===== src/rtl/alu_issue_stage.sv =====
// -----------------------------------------------------------------------------
// alu_issue_stage
//
// Registered issue stage in front of the 32-bit ALU (an array of 1-bit slices).
// Operands are captured together with the slice controls decoded from
// ALUOp/funct. Those controls are the mux select, the B-invert and the carry-in.
// Everything is held stable for the ALU behind a valid/ready handshake.
//
// Build option:
//   SKID_BUF_EN defined   : two-entry skid buffer (main + skid register).
//                           in_ready is registered ("skid entry empty").
//   SKID_BUF_EN undefined : single register, in_ready = !out_valid | out_ready.
//
// Ports:
//   clk, rst              clock, asynchronous active-high reset
//   flush                 synchronous clear of all held entries
//   in_valid / in_ready   upstream handshake
//   in_a, in_b            operands (WIDTH bits)
//   in_aluop, in_funct    operation encoding (2-bit ALUOp, 6-bit R-type funct)
//   out_valid / out_ready ALU-side handshake
//   out_a, out_b          registered operands
//   out_sel               slice mux select: 0 AND, 1 OR, 2 ADD, 3 LESS
//   out_inv, out_cin      B invert / carry into slice 0 (always equal)
//   out_illegal           unsupported op, decoded as a plain ADD
// -----------------------------------------------------------------------------
module alu_issue_stage #(
    parameter int WIDTH = 32
) (
    input  logic             clk,
    input  logic             rst,
    input  logic             flush,
    input  logic             in_valid,
    output logic             in_ready,
    input  logic [WIDTH-1:0] in_a,
    input  logic [WIDTH-1:0] in_b,
    input  logic [1:0]       in_aluop,
    input  logic [5:0]       in_funct,
    output logic             out_valid,
    input  logic             out_ready,
    output logic [WIDTH-1:0] out_a,
    output logic [WIDTH-1:0] out_b,
    output logic [1:0]       out_sel,
    output logic             out_inv,
    output logic             out_cin,
    output logic             out_illegal
);

    localparam logic [1:0] SEL_AND  = 2'd0;
    localparam logic [1:0] SEL_OR   = 2'd1;
    localparam logic [1:0] SEL_ADD  = 2'd2;
    localparam logic [1:0] SEL_LESS = 2'd3;

    // Returns {sel, inv, illegal}. Any unsupported op falls back to ADD and is flagged.
    function automatic logic [3:0] decode(input logic [1:0] aluop, input logic [5:0] funct);
        logic [3:0] d;
        d = {SEL_ADD, 1'b0, 1'b1};
        case (aluop)
            2'b00: d = {SEL_ADD, 1'b0, 1'b0};
            2'b01: d = {SEL_ADD, 1'b1, 1'b0};
            2'b10: begin
                case (funct)
                    6'b100000: d = {SEL_ADD,  1'b0, 1'b0};
                    6'b100010: d = {SEL_ADD,  1'b1, 1'b0};
                    6'b100100: d = {SEL_AND,  1'b0, 1'b0};
                    6'b100101: d = {SEL_OR,   1'b0, 1'b0};
                    // slt subtracts (inv + cin) and routes the sign to slice 0 via LESS
                    6'b101010: d = {SEL_LESS, 1'b1, 1'b0};
                    default:   d = {SEL_ADD,  1'b0, 1'b1};
                endcase
            end
            default: d = {SEL_ADD, 1'b0, 1'b1};
        endcase
        return d;
    endfunction

    logic [1:0] dec_sel;
    logic       dec_inv;
    logic       dec_ill;
    logic       in_fire;
    logic       out_fire;

    assign {dec_sel, dec_inv, dec_ill} = decode(in_aluop, in_funct);
    assign in_fire  = in_valid && in_ready;
    assign out_fire = out_valid && out_ready;

    // The carry into slice 0 completes the two's-complement negate of B.
    assign out_cin = out_inv;

`ifdef SKID_BUF_EN
    logic             skid_vld;
    logic [WIDTH-1:0] skid_a;
    logic [WIDTH-1:0] skid_b;
    logic [1:0]       skid_sel;
    logic             skid_inv;
    logic             skid_ill;

    // Registered ready: the skid slot can always absorb one more entry, so
    // out_ready never needs to reach upstream combinationally.
    assign in_ready = !skid_vld;

    // ---- issue register stage (main + skid) ----
    always_ff @(posedge clk or posedge rst) begin
        if (rst) begin
            out_valid   <= 1'b0;
            out_a       <= '0;
            out_b       <= '0;
            out_sel     <= SEL_ADD;
            out_inv     <= 1'b0;
            out_illegal <= 1'b0;
            skid_vld    <= 1'b0;
            skid_a      <= '0;
            skid_b      <= '0;
            skid_sel    <= SEL_ADD;
            skid_inv    <= 1'b0;
            skid_ill    <= 1'b0;
        end else if (flush) begin
            out_valid <= 1'b0;
            skid_vld  <= 1'b0;
        end else if (out_fire || !out_valid) begin
            // Main frees up this edge: the older skid entry goes first. While the
            // skid is full in_ready is low, so no input can arrive at the same time.
            if (skid_vld) begin
                out_valid   <= 1'b1;
                out_a       <= skid_a;
                out_b       <= skid_b;
                out_sel     <= skid_sel;
                out_inv     <= skid_inv;
                out_illegal <= skid_ill;
                skid_vld    <= 1'b0;
            end else if (in_fire) begin
                out_valid   <= 1'b1;
                out_a       <= in_a;
                out_b       <= in_b;
                out_sel     <= dec_sel;
                out_inv     <= dec_inv;
                out_illegal <= dec_ill;
            end else begin
                out_valid <= 1'b0;
            end
        end else if (in_fire) begin
            // Main is stalled: park the new entry in the skid slot.
            skid_vld <= 1'b1;
            skid_a   <= in_a;
            skid_b   <= in_b;
            skid_sel <= dec_sel;
            skid_inv <= dec_inv;
            skid_ill <= dec_ill;
        end
    end
`else
    // Ready depends on out_ready, not on in_valid.
    assign in_ready = !out_valid || out_ready;

    // ---- issue register stage (single entry) ----
    always_ff @(posedge clk or posedge rst) begin
        if (rst) begin
            out_valid   <= 1'b0;
            out_a       <= '0;
            out_b       <= '0;
            out_sel     <= SEL_ADD;
            out_inv     <= 1'b0;
            out_illegal <= 1'b0;
        end else if (flush) begin
            out_valid <= 1'b0;
        end else if (in_fire) begin
            out_valid   <= 1'b1;
            out_a       <= in_a;
            out_b       <= in_b;
            out_sel     <= dec_sel;
            out_inv     <= dec_inv;
            out_illegal <= dec_ill;
        end else if (out_fire) begin
            out_valid <= 1'b0;
        end
    end
`endif

endmodule


===== config.mk =====
export PLATFORM = ihp-sg13g2
export DESIGN_NAME = alu_issue_stage
export DESIGN_NICKNAME = d
export VERILOG_FILES = /design/src/rtl/alu_issue_stage.sv
export SDC_FILE = /design/constraint.sdc
export NUM_CORES = 1
export LEC_CHECK = 0
export ABC_AREA = 0
export ABC_CLOCK_PERIOD_IN_PS = 2500
export BUFFER_PORTS_ARGS = -buffer_cell sg13g2_buf_2
export CAP_MARGIN = 10
export CORE_MARGIN = 20
export CORE_UTILIZATION = 45
export DETAILED_ROUTE_END_ITERATION = 6
export GPL_ROUTABILITY_DRIVEN = 0
export PLACE_DENSITY = 0.78
export REMOVE_ABC_BUFFERS = 1
export SETUP_SLACK_MARGIN = 0.1
export SLEW_MARGIN = 20
export SYNTH_ARGS = -nofsm -noshare
export SYNTH_HDL_FRONTEND = slang
export SYNTH_SLANG_ARGS = --single-unit
export TNS_END_PERCENT = 1

===== constraint.sdc =====
create_clock -name clk -period 2.5 [get_ports clk]
set_clock_uncertainty 0.15 [all_clocks]
set_input_delay 0.375 -clock clk [delete_from_list [all_inputs] [get_ports clk]]
set_output_delay 0.375 -clock clk [all_outputs]
set_load 0.005 [all_outputs]

==> run_summary.xml, run 1 <==
<?xml version="1.0" encoding="UTF-8"?>
<metrics>
  <group name="run_status">
    <metric name="run_status" unit="">finished with violations</metric>
    <metric name="failed_checks" unit="">fanout limit</metric>
  </group>
  <group name="routing">
    <metric name="drc" unit="">0</metric>
    <metric name="metal2Wirelength" unit="µm">5530</metric>
    <metric name="vias" unit="">1915</metric>
    <metric name="drt_pass1_iterations" unit="">4</metric>
    <metric name="routed_wire_length_per_instance" unit="µm">29.9</metric>
    <metric name="ant_nets" unit="">0</metric>
    <metric name="avgViaCountPerCell" unit="">5.25</metric>
    <metric name="route.final.wire_length" unit="µm">10900</metric>
    <metric name="wl_metal3" unit="µm">5380</metric>
    <metric name="first_iter_violations" unit="">59</metric>
    <metric name="wire_length_on_metal4" unit="µm">15</metric>
    <metric name="top_signal_layer_used" unit="">Metal4</metric>
  </group>
  <group name="min_path">
    <metric name="timing.hold.worst.class" unit="">in2reg</metric>
  </group>
  <group name="timing">
    <metric name="fmaxAchievable" unit="MHz">708</metric>
    <metric name="setup_repair_after_global_routing_missed_its_margin" unit="">false</metric>
    <metric name="period_utilization_post_route" unit="%">56.5</metric>
    <metric name="setup-violations-final" unit="">0</metric>
    <metric name="timing_worst_slew_pin_value" unit="ns">0.228</metric>
    <metric name="timing.hold.ws" unit="ns">0.0310</metric>
    <metric name="final.min_clock_period" unit="ns">1.41</metric>
    <metric name="totalNegativeSetupSlack" unit="ns">0</metric>
    <metric name="timing.slew.headroom" unit="%">90.9</metric>
    <metric name="maxSlewViolCount" unit="">0</metric>
    <metric name="timing_hold_violations_final" unit="">0</metric>
    <metric name="drv_fanout" unit="">1</metric>
  </group>
  <group name="job">
    <metric name="timing.max_cap.violations" unit="">0</metric>
  </group>
  <group name="critical_path">
    <metric name="critical-path-slowest-cell" unit="">dfrbpq_1</metric>
    <metric name="crit_fanout" unit="">5</metric>
    <metric name="endpoint_kind" unit="">primary output</metric>
    <metric name="required" unit="ns">1.98</metric>
    <metric name="timing_worst_setup_path_type" unit="">reg2out</metric>
    <metric name="critical-path-max-stage-delay" unit="ns">0.18</metric>
    <metric name="worst-path-buf-inv" unit="">2</metric>
    <metric name="worst_path_dominant_cell_family" unit="">buffers and inverters</metric>
    <metric name="timing.critical_path.cells" unit="">nor2b_2, inv_1, buf_2</metric>
    <metric name="critical_path_arrival" unit="ns">0.89</metric>
    <metric name="cp-start-kind" unit="">flip-flop</metric>
  </group>
  <group name="global_routing">
    <metric name="gr-usage-all-layers" unit="%">6.86</metric>
    <metric name="grt_start_max_net_pins" unit="">17</metric>
    <metric name="first_global_vias" unit="">2231</metric>
    <metric name="antenna_found_initial" unit="">0</metric>
    <metric name="grt_overflow_total" unit="">0</metric>
    <metric name="grt_pass1_wl" unit="µm">15900</metric>
  </group>
  <group name="floorplanning">
    <metric name="chipHeight" unit="µm">148</metric>
    <metric name="initial_core_util" unit="%">47.6</metric>
    <metric name="die_area" unit="mm²">0.0218</metric>
    <metric name="fp-row-count" unit="">27</metric>
    <metric name="top_level_ports" unit="">148</metric>
    <metric name="coreArea" unit="mm²">0.0109</metric>
    <metric name="num_tap_cells" unit="">0</metric>
    <metric name="die_x" unit="µm">148</metric>
  </group>
  <group name="cts">
    <metric name="tritoncts" unit="">done</metric>
    <metric name="cts_repair_resize_count" unit="">0</metric>
    <metric name="htreeDepth" unit="">4</metric>
    <metric name="clockBufferDepth" unit="">2</metric>
    <metric name="cts-buffers-inserted" unit="">17</metric>
    <metric name="insertion_delay" unit="ns">0.32</metric>
    <metric name="cts_num_sinks" unit="">69</metric>
    <metric name="cts.repair_timing.setup_buffer_count" unit="">0</metric>
    <metric name="cts_hold_repair.buffers" unit="">0</metric>
    <metric name="clkTransAtPathRegs" unit="ns">0.03</metric>
    <metric name="ctsRootBufferMaster" unit="">buf_4</metric>
  </group>
  <group name="cells_and_area">
    <metric name="mostFrequentLayoutCell" unit="">buf_2</metric>
    <metric name="final_layout_size_suffix_gt1_share" unit="%">47.4</metric>
    <metric name="final_net_count" unit="">433</metric>
    <metric name="area_delta_synth_final" unit="%">31.5</metric>
    <metric name="final-instance-count-excl-fill" unit="">365</metric>
    <metric name="antenna-diode-count" unit="">0</metric>
    <metric name="utilization" unit="%">62.6</metric>
    <metric name="final_cell_mix" unit="">buf_2, dfrbpq_1, mux2_1</metric>
  </group>
  <group name="synthesis">
    <metric name="netlist-cell-type-count" unit="">22</metric>
    <metric name="synth-seq-cells" unit="">69</metric>
    <metric name="synth_area_leaders" unit="">dfrbpq_1, mux2_1, buf_16, mux2_2, nor2b_1</metric>
    <metric name="cell_taking_the_most_area_after_synthesis" unit="">dfrbpq_1</metric>
    <metric name="portion_of_the_post_synthesis_area_used_by_sequential_elements" unit="%">65.0</metric>
    <metric name="yosys_warnings" unit="">1</metric>
    <metric name="post_synth_instance_area" unit="mm²">0.00520</metric>
    <metric name="netlist_instances" unit="">177</metric>
    <metric name="mapped_avg_cell_area" unit="µm²">29.4</metric>
    <metric name="yosys.area.top_type_share" unit="%">65.0</metric>
  </group>
  <group name="pwr">
    <metric name="p_int" unit="µW">2410</metric>
    <metric name="clkPwrFrac" unit="%">27.4</metric>
    <metric name="pwr-share-comb" unit="%">12.1</metric>
    <metric name="sequentialPowerShare" unit="%">60.5</metric>
    <metric name="power.ir.vdd_worst" unit="mV">3.29</metric>
    <metric name="power" unit="µW">2900</metric>
    <metric name="areal_power_density_over_the_cells" unit="mW/mm²">424</metric>
    <metric name="switching_share" unit="%">16.6</metric>
    <metric name="p_sw" unit="µW">482</metric>
    <metric name="p_leak" unit="µW">0.306</metric>
  </group>
  <group name="placement">
    <metric name="placed_cells_incl_taps" unit="">337</metric>
    <metric name="dpl.hpwl" unit="µm">9000</metric>
    <metric name="place.port_buffers" unit="">147</metric>
  </group>
</metrics>
==> state kept, by name, indices dropped and copies added (netlist names) <==
| register | flops |
|---|---|
| out_b | 32 |
| out_a | 32 |
| out_sel | 2 |
| out_valid | 1 |
| out_cin | 1 |
| out_illegal | 1 |
==> power by group through the flow <==
stage | clock network (µW) | logic, µW | registers [µW]
6_report | 793 | 352 | 1750
5_1_grt | 866 | 382 | 1770
4_1_cts | 814 | 361 | 1750
3_5_place_dp | 0 | 361 | 1760
3_3_place_gp | 0 | 354 | 1760
2_1_floorplan | 0 | 147 | 1760
==> cell type report <==
class,instances,area (µm²)
fill,554,4090
sequential,69,3380
multi-input combinational,95,1490
timing repair buffer,168,1490
clock buffer,17,392
clock inverter,11,59.9
inverter,5,27.2
==> metal layers <==
metal / up-vias / track usage, %
Metal1: 1044 / -
Metal2: 865 / 15.5
Metal3: 6 / 12.3
Metal4: 0 / 0
Metal5: - / 0
==> metrics by stage <==
step	setup slack [ns]	area (µm²)
5_1_grt	1.02	6840
6_report	1.09	6840
3_3_place_gp	0.909	6390
4_1_cts	1.08	6840
3_5_place_dp	0.855	6390
2_1_floorplan	0.360	4900
==> cell usage after synthesis, drive strengths merged <==
library cell / number
a21oi: 3
a22oi: 1
and2: 2
buf: 8
dfrbpq: 69
inv: 5
mux2: 66
nand2b: 2
nand3: 1
nand3b: 1
nand4: 2
nor2: 2
nor2b: 8
nor3: 1
nor4: 2
o21ai: 4
==> logic make-up after synthesis <==
| family | synth area share, % |
|---|---|
| DFF | 65.0 |
| muxes | 23.2 |
| and+or+nand+nor | 4.05 |
| buffers and inverters | 6.35 |
| AOI/OAI and AO/OA | 1.43 |
==> worst paths after layout <==
check,slack (ns),cells past startpoint,start,to
min in group asynchronous,0.25,2,rst,out_b[5]
setup / recovery,1.09,3,out_valid,in_ready
max in group asynchronous,1.31,5,rst,out_a[17]
hold / removal,0.03,2,flush,out_valid
setup reg to reg,1.18,5,out_valid,out_a[15]
hold reg to reg,0.14,2,out_illegal,out_illegal
==> worst reg2reg max path, stage delays in order, from the launching register on <==
cell and delay (ns):
dfrbpq_1 0.17, nor2b_2 0.11, nor2_2 0.15, buf_2 0.18, buf_1 0.23, mux2_1 0.21
No activity file was read; power rests on OpenSTA's default activity.
==> run 2: changes to the inputs <==
Settings changed: ABC_CLOCK_PERIOD_IN_PS 2500 to 1400.
Clock period 2.5 ns to 1.4 ns, I/O delays scaled along.
==> run_summary.xml, run 2 (synthesis gave the netlist of run 1 again) <==
<?xml version="1.0" encoding="UTF-8"?>
<metrics>
  <group name="critical_path">
    <metric name="required" unit="ns">1.46</metric>
    <metric name="cp-start-kind" unit="">input port</metric>
    <metric name="critical_path_arrival" unit="ns">1.35</metric>
    <metric name="timing_worst_setup_path_type" unit="">in2reg</metric>
    <metric name="endpoint_kind" unit="">flip-flop</metric>
    <metric name="ff2ff_path_depth" unit="">5</metric>
    <metric name="crit_fanout" unit="">5</metric>
  </group>
  <group name="floorplanning">
    <metric name="top_level_ports" unit="">148</metric>
    <metric name="die_x" unit="µm">148</metric>
    <metric name="chipHeight" unit="µm">148</metric>
    <metric name="coreArea" unit="mm²">0.0109</metric>
    <metric name="initial_core_util" unit="%">47.6</metric>
    <metric name="die_area" unit="mm²">0.0218</metric>
    <metric name="num_tap_cells" unit="">0</metric>
    <metric name="fp-row-count" unit="">27</metric>
  </group>
  <group name="cells_and_area">
    <metric name="final-instance-count-excl-fill" unit="">440</metric>
    <metric name="antenna-diode-count" unit="">0</metric>
    <metric name="biggestRegsByFlops" unit="">out_a x32, out_b x32, out_sel x2</metric>
    <metric name="area_delta_synth_final" unit="%">55.5</metric>
    <metric name="mostFrequentLayoutCell" unit="">buf_2</metric>
    <metric name="final_cell_mix" unit="">buf_2, dlygate4sd3_1, dfrbpq_1</metric>
    <metric name="final_net_count" unit="">508</metric>
    <metric name="layout.filler_cells" unit="">410</metric>
    <metric name="utilization" unit="%">74.1</metric>
    <metric name="final_layout_size_suffix_gt1_share" unit="%">42.5</metric>
  </group>
  <group name="cts">
    <metric name="tritoncts" unit="">done</metric>
    <metric name="ctsRootBufferMaster" unit="">buf_4</metric>
    <metric name="clkTransAtPathRegs" unit="ns">0.03</metric>
    <metric name="cts-buffers-inserted" unit="">17</metric>
    <metric name="htreeDepth" unit="">4</metric>
    <metric name="cts_num_sinks" unit="">69</metric>
    <metric name="insertion_delay" unit="ns">0.33</metric>
    <metric name="clockBufferDepth" unit="">2</metric>
  </group>
  <group name="timing">
    <metric name="totalNegativeSetupSlack" unit="ns">0</metric>
    <metric name="final.min_clock_period" unit="ns">1.29</metric>
    <metric name="period_utilization_post_route" unit="%">91.9</metric>
    <metric name="timing.hold.ws" unit="ns">0.0218</metric>
    <metric name="drv_fanout" unit="">1</metric>
    <metric name="setup-violations-final" unit="">0</metric>
    <metric name="fin_ws" unit="ns">0.114</metric>
    <metric name="timing_hold_violations_final" unit="">0</metric>
    <metric name="setup_repair_after_global_routing_missed_its_margin" unit="">true</metric>
    <metric name="fmaxAchievable" unit="MHz">777</metric>
    <metric name="timing_worst_slew_pin_value" unit="ns">0.230</metric>
    <metric name="maxSlewViolCount" unit="">0</metric>
    <metric name="timing.slew.headroom" unit="%">90.8</metric>
  </group>
  <group name="job">
    <metric name="timing.max_cap.violations" unit="">0</metric>
  </group>
  <group name="routing">
    <metric name="route.final.wire_length" unit="µm">13100</metric>
    <metric name="wl_metal3" unit="µm">5420</metric>
    <metric name="drt_pass1_iterations" unit="">4</metric>
    <metric name="drc" unit="">0</metric>
    <metric name="avgViaCountPerCell" unit="">5.08</metric>
    <metric name="routed_wire_length_per_instance" unit="µm">29.8</metric>
    <metric name="wire_length_on_metal4" unit="µm">261</metric>
    <metric name="ant_nets" unit="">0</metric>
    <metric name="vias" unit="">2234</metric>
    <metric name="first_iter_violations" unit="">105</metric>
    <metric name="metal2Wirelength" unit="µm">7450</metric>
  </group>
  <group name="global_routing">
    <metric name="first_global_vias" unit="">2585</metric>
    <metric name="grt_start_max_net_pins" unit="">17</metric>
    <metric name="grt_pass1_wl" unit="µm">19500</metric>
    <metric name="grt_overflow_total" unit="">0</metric>
    <metric name="gr-usage-all-layers" unit="%">8.39</metric>
    <metric name="antenna_found_initial" unit="">0</metric>
  </group>
  <group name="min_path">
    <metric name="timing.hold.worst.class" unit="">in2reg</metric>
    <metric name="hold-path-cell-count" unit="">4</metric>
  </group>
  <group name="placement">
    <metric name="place.port_buffers" unit="">147</metric>
    <metric name="dpl.hpwl" unit="µm">9430</metric>
    <metric name="post-place-ws" unit="ns">0.0532</metric>
    <metric name="placed_cells_incl_taps" unit="">339</metric>
  </group>
  <group name="pwr">
    <metric name="p_leak" unit="µW">0.267</metric>
    <metric name="areal_power_density_over_the_cells" unit="mW/mm²">660</metric>
    <metric name="power.ir.vdd_worst" unit="mV">7.37</metric>
  </group>
  <group name="run_status">
    <metric name="failed_checks" unit="">fanout limit</metric>
    <metric name="run_status" unit="">finished with violations</metric>
  </group>
</metrics>
==> run 2: final timing paths <==
| kind | startpoint | to | slack, ns |
|---|---|---|---|
| worst max-delay path | in_aluop[0] | out_illegal | 0.11 |
| worst min-delay path | in_funct[3] | out_sel[0] | 0.02 |
| worst max register to register | out_valid | out_b[15] | 0.21 |
| worst min register to register | out_cin | out_cin | 0.15 |
| max in group asynchronous | rst | out_sel[0] | 0.71 |
| min in group asynchronous | rst | out_b[7] | 0.09 |
==> run 2: worst max-delay path: stages <==
cell and delay, ns:
dlygate4sd3_1 0.36, buf_2 0.10, nor4_1 0.21, o21ai_1 0.10, dlygate4sd3_1 0.38
==> run 2: stage by stage <==
| stage | total power (µW) | cell area (µm²) |
|---|---|---|
| finish | 5340 | 8090 |
| floorplan | 3410 | 4900 |
| detailed placement | 3810 | 6440 |
| CTS | 5370 | 8090 |
| global route | 5540 | 8090 |
| global placement | 3790 | 6440 |
==> run 2: timing repair <==
action	CTS	global route
setup buffers	0	0
setup endpoints to repair	0	4
endpoints found under the hold margin	69	0
gates resized for setup	0	2
hold buffers	73	0
==> run 2: area by class of cell <==
type	instances	area, µm²	area share (%)
clock inverters	11	59.9	0.740
repair buffers	243	2740	33.8
flip-flops and latches	69	3380	41.8
clock buffers	17	392	4.84
multi-input cells	95	1490	18.4
inverters	5	29.0	0.359
==> run 2: where the power goes <==
part	total, µW	switching [µW]	internal, µW
logic	788	264	523
registers	3140	110	3030
clock network	1410	530	883
==> run 2: layer usage <==
| metal | track usage, % | vias up | part of all wire (%) |
|---|---|---|---|
| Metal5 | 0 | - | 0 |
| Metal1 | - | 1202 | - |
| Metal3 | 12.4 | 39 | 41 |
| Metal4 | 0 | 0 | 2.0 |
| Metal2 | 22.4 | 993 | 57 |
==> run 3: changes to the inputs <==
Settings changed: BUFFER_PORTS_ARGS -buffer_cell sg13g2_buf_2 to default, CAP_MARGIN 10 to 15, DONT_BUFFER_PORTS from default to 1, PLACE_DENSITY 0.78 to default.
==> run_summary.xml, run 3 (synthesis gave the netlist of run 1 again) <==
<?xml version="1.0" encoding="UTF-8"?>
<metrics>
  <group name="run_status">
    <metric name="run_status" unit="">finished with violations</metric>
    <metric name="failed_checks" unit="">fanout limit</metric>
  </group>
  <group name="timing">
    <metric name="timing_hold_violations_final" unit="">0</metric>
    <metric name="setup_repair_after_global_routing_missed_its_margin" unit="">true</metric>
    <metric name="period_utilization_post_route" unit="%">93.1</metric>
    <metric name="totalNegativeSetupSlack" unit="ns">0</metric>
    <metric name="fmaxAchievable" unit="MHz">767</metric>
    <metric name="final.min_clock_period" unit="ns">1.30</metric>
    <metric name="timing_worst_slew_pin_value" unit="ns">0.228</metric>
    <metric name="drv_fanout" unit="">1</metric>
    <metric name="timing.slew.headroom" unit="%">90.9</metric>
    <metric name="setup-violations-final" unit="">0</metric>
    <metric name="maxSlewViolCount" unit="">0</metric>
  </group>
  <group name="cts">
    <metric name="insertion_delay" unit="ns">0.33</metric>
    <metric name="tritoncts" unit="">done</metric>
    <metric name="clkTransAtPathRegs" unit="ns">0.03</metric>
    <metric name="htreeDepth" unit="">4</metric>
    <metric name="ctsRootBufferMaster" unit="">buf_4</metric>
    <metric name="clockBufferDepth" unit="">2</metric>
    <metric name="cts_num_sinks" unit="">69</metric>
    <metric name="cts-buffers-inserted" unit="">17</metric>
  </group>
  <group name="placement">
    <metric name="placed_cells_incl_taps" unit="">190</metric>
    <metric name="place.port_buffers" unit="">0</metric>
    <metric name="placedInstanceArea" unit="mm²">0.00514</metric>
    <metric name="dpl.hpwl" unit="µm">8670</metric>
  </group>
  <group name="cells_and_area">
    <metric name="mostFrequentLayoutCell" unit="">dlygate4sd3_1</metric>
    <metric name="fin_area" unit="mm²">0.00694</metric>
    <metric name="final_layout_size_suffix_gt1_share" unit="%">13.6</metric>
    <metric name="biggestRegsByFlops" unit="">out_a x32, out_b x32, out_sel x2</metric>
    <metric name="final-instance-count-excl-fill" unit="">301</metric>
    <metric name="antenna-diode-count" unit="">0</metric>
    <metric name="final_net_count" unit="">369</metric>
    <metric name="utilization" unit="%">63.5</metric>
    <metric name="final_cell_mix" unit="">dlygate4sd3_1, dfrbpq_1, mux2_1</metric>
    <metric name="area_delta_synth_final" unit="%">33.4</metric>
  </group>
  <group name="global_routing">
    <metric name="antenna_found_initial" unit="">0</metric>
    <metric name="grt_start_max_net_pins" unit="">17</metric>
    <metric name="first_global_vias" unit="">2057</metric>
    <metric name="grt_overflow_total" unit="">0</metric>
    <metric name="grt_pass1_wl" unit="µm">18300</metric>
    <metric name="gr-usage-all-layers" unit="%">7.95</metric>
  </group>
  <group name="floorplanning">
    <metric name="die_area" unit="mm²">0.0218</metric>
    <metric name="num_tap_cells" unit="">0</metric>
    <metric name="initial_core_util" unit="%">47.6</metric>
    <metric name="coreArea" unit="mm²">0.0109</metric>
    <metric name="top_level_ports" unit="">148</metric>
    <metric name="die_x" unit="µm">148</metric>
    <metric name="fp-row-count" unit="">27</metric>
    <metric name="chipHeight" unit="µm">148</metric>
  </group>
  <group name="critical_path">
    <metric name="r2r_setup_slack" unit="ns">0.15</metric>
    <metric name="crit_fanout" unit="">3</metric>
    <metric name="ff2ff_path_depth" unit="">7</metric>
    <metric name="cp-start-kind" unit="">input port</metric>
    <metric name="critical_path_arrival" unit="ns">1.35</metric>
    <metric name="timing_worst_setup_path_type" unit="">in2reg</metric>
    <metric name="r2r_start" unit="">out_valid</metric>
    <metric name="endpoint_kind" unit="">flip-flop</metric>
    <metric name="required" unit="ns">1.44</metric>
    <metric name="reg2reg_to" unit="">out_a[19]</metric>
  </group>
  <group name="pwr">
    <metric name="switching_share" unit="%">17.3</metric>
    <metric name="power" unit="µW">5130</metric>
    <metric name="p_leak" unit="µW">0.325</metric>
    <metric name="sequentialPowerShare" unit="%">62.6</metric>
    <metric name="clkPwrFrac" unit="%">28.2</metric>
    <metric name="power.ir.vdd_worst" unit="mV">6.47</metric>
    <metric name="p_sw" unit="µW">888</metric>
    <metric name="pwr-share-comb" unit="%">9.2</metric>
    <metric name="areal_power_density_over_the_cells" unit="mW/mm²">739</metric>
    <metric name="p_int" unit="µW">4240</metric>
  </group>
  <group name="routing">
    <metric name="drc" unit="">0</metric>
    <metric name="ant_nets" unit="">0</metric>
    <metric name="vias" unit="">1892</metric>
    <metric name="drt_pass1_iterations" unit="">4</metric>
    <metric name="route.final.wire_length" unit="µm">12600</metric>
    <metric name="wire_length_on_metal4" unit="µm">183</metric>
    <metric name="first_iter_violations" unit="">94</metric>
    <metric name="wl_metal3" unit="µm">5690</metric>
    <metric name="routed_wire_length_per_instance" unit="µm">42.0</metric>
    <metric name="metal2Wirelength" unit="µm">6760</metric>
    <metric name="avgViaCountPerCell" unit="">6.29</metric>
  </group>
  <group name="min_path">
    <metric name="timing.hold.worst.class" unit="">in2reg</metric>
    <metric name="hold-path-cell-count" unit="">3</metric>
    <metric name="min-delay-start" unit="">in_aluop[0]</metric>
    <metric name="worstHoldEndpoint" unit="">out_cin</metric>
  </group>
  <group name="job">
    <metric name="timing.max_cap.violations" unit="">0</metric>
  </group>
</metrics>
==> run 3: changes by cell type in the layout (fill, tap and decap cells not counted) <==
| cell | delta |
|---|---|
| buf_2 | -150 |
| nor4_2 | +1 |
| nor4_1 | -1 |
| buf_8 | +3 |
| dlygate4sd3_1 | +8 |
==> run 3: power by group through the flow <==
stage	Sequential, µW	Combinational [µW]	Clock [µW]
floorplan	3150	262	0
global placement	3230	293	0
detailed placement	3240	313	0
CTS	3220	463	1460
global route	3240	506	1540
finish	3210	473	1440
==> run 3: routing by layer <==
layer   global-route usage (%)  part of all wire, %  vias to the layer above
Metal5                       0                    0                        -
Metal4                   0.234                  1.4                        0
Metal3                    12.5                   45                       29
Metal2                    20.1                   53                      941
Metal1                       -                    -                      922
==> run 3: worst max path at each step <==
stage,startpoint,to,slack (ns),cells past startpoint
after floorplan,flush,out_b[3],-0.58,3
after global placement,flush,out_b[2],0.09,7
after detailed placement,flush,out_b[19],0.03,5
after CTS,out_valid,out_illegal,0.11,5
after global routing,out_valid,out_a[29],0.05,7
final,in_funct[2],out_cin,0.1,5
==> run 3: metrics by stage <==
step,setup slack (ns),hold slack (ns)
floorplan,-0.575,0.113
global placement,0.0865,0.118
detailed placement,0.0322,0.117
CTS,0.111,0.00525
global route,0.0472,0.000802
finish,0.0960,0.00865
==> run 3: layout make-up <==
cell class                 count  area, µm²
multi-input combinational     95       1500
clock buffer                  17        392
clock inverter                11       59.9
fill                         456       3980
inverter                       5       29.0
sequential                    69       3380
timing repair buffer         104       1580
==> run 3: what timing repair did <==
action,4_1_cts,5_1_grt
endpoints found under the hold margin,69,0
resized for setup,0,2
endpoints found under the setup margin,17,18
pin swaps,1,0
setup buffers,2,0
hold buffers,81,0
==> run 3: worst max-delay path, cell delays in order <==
cell and delay, ns:
dlygate4sd3_1 0.41, nor2_1 0.12, nand4_1 0.12, dlygate4sd3_1 0.40, a21oi_1 0.09
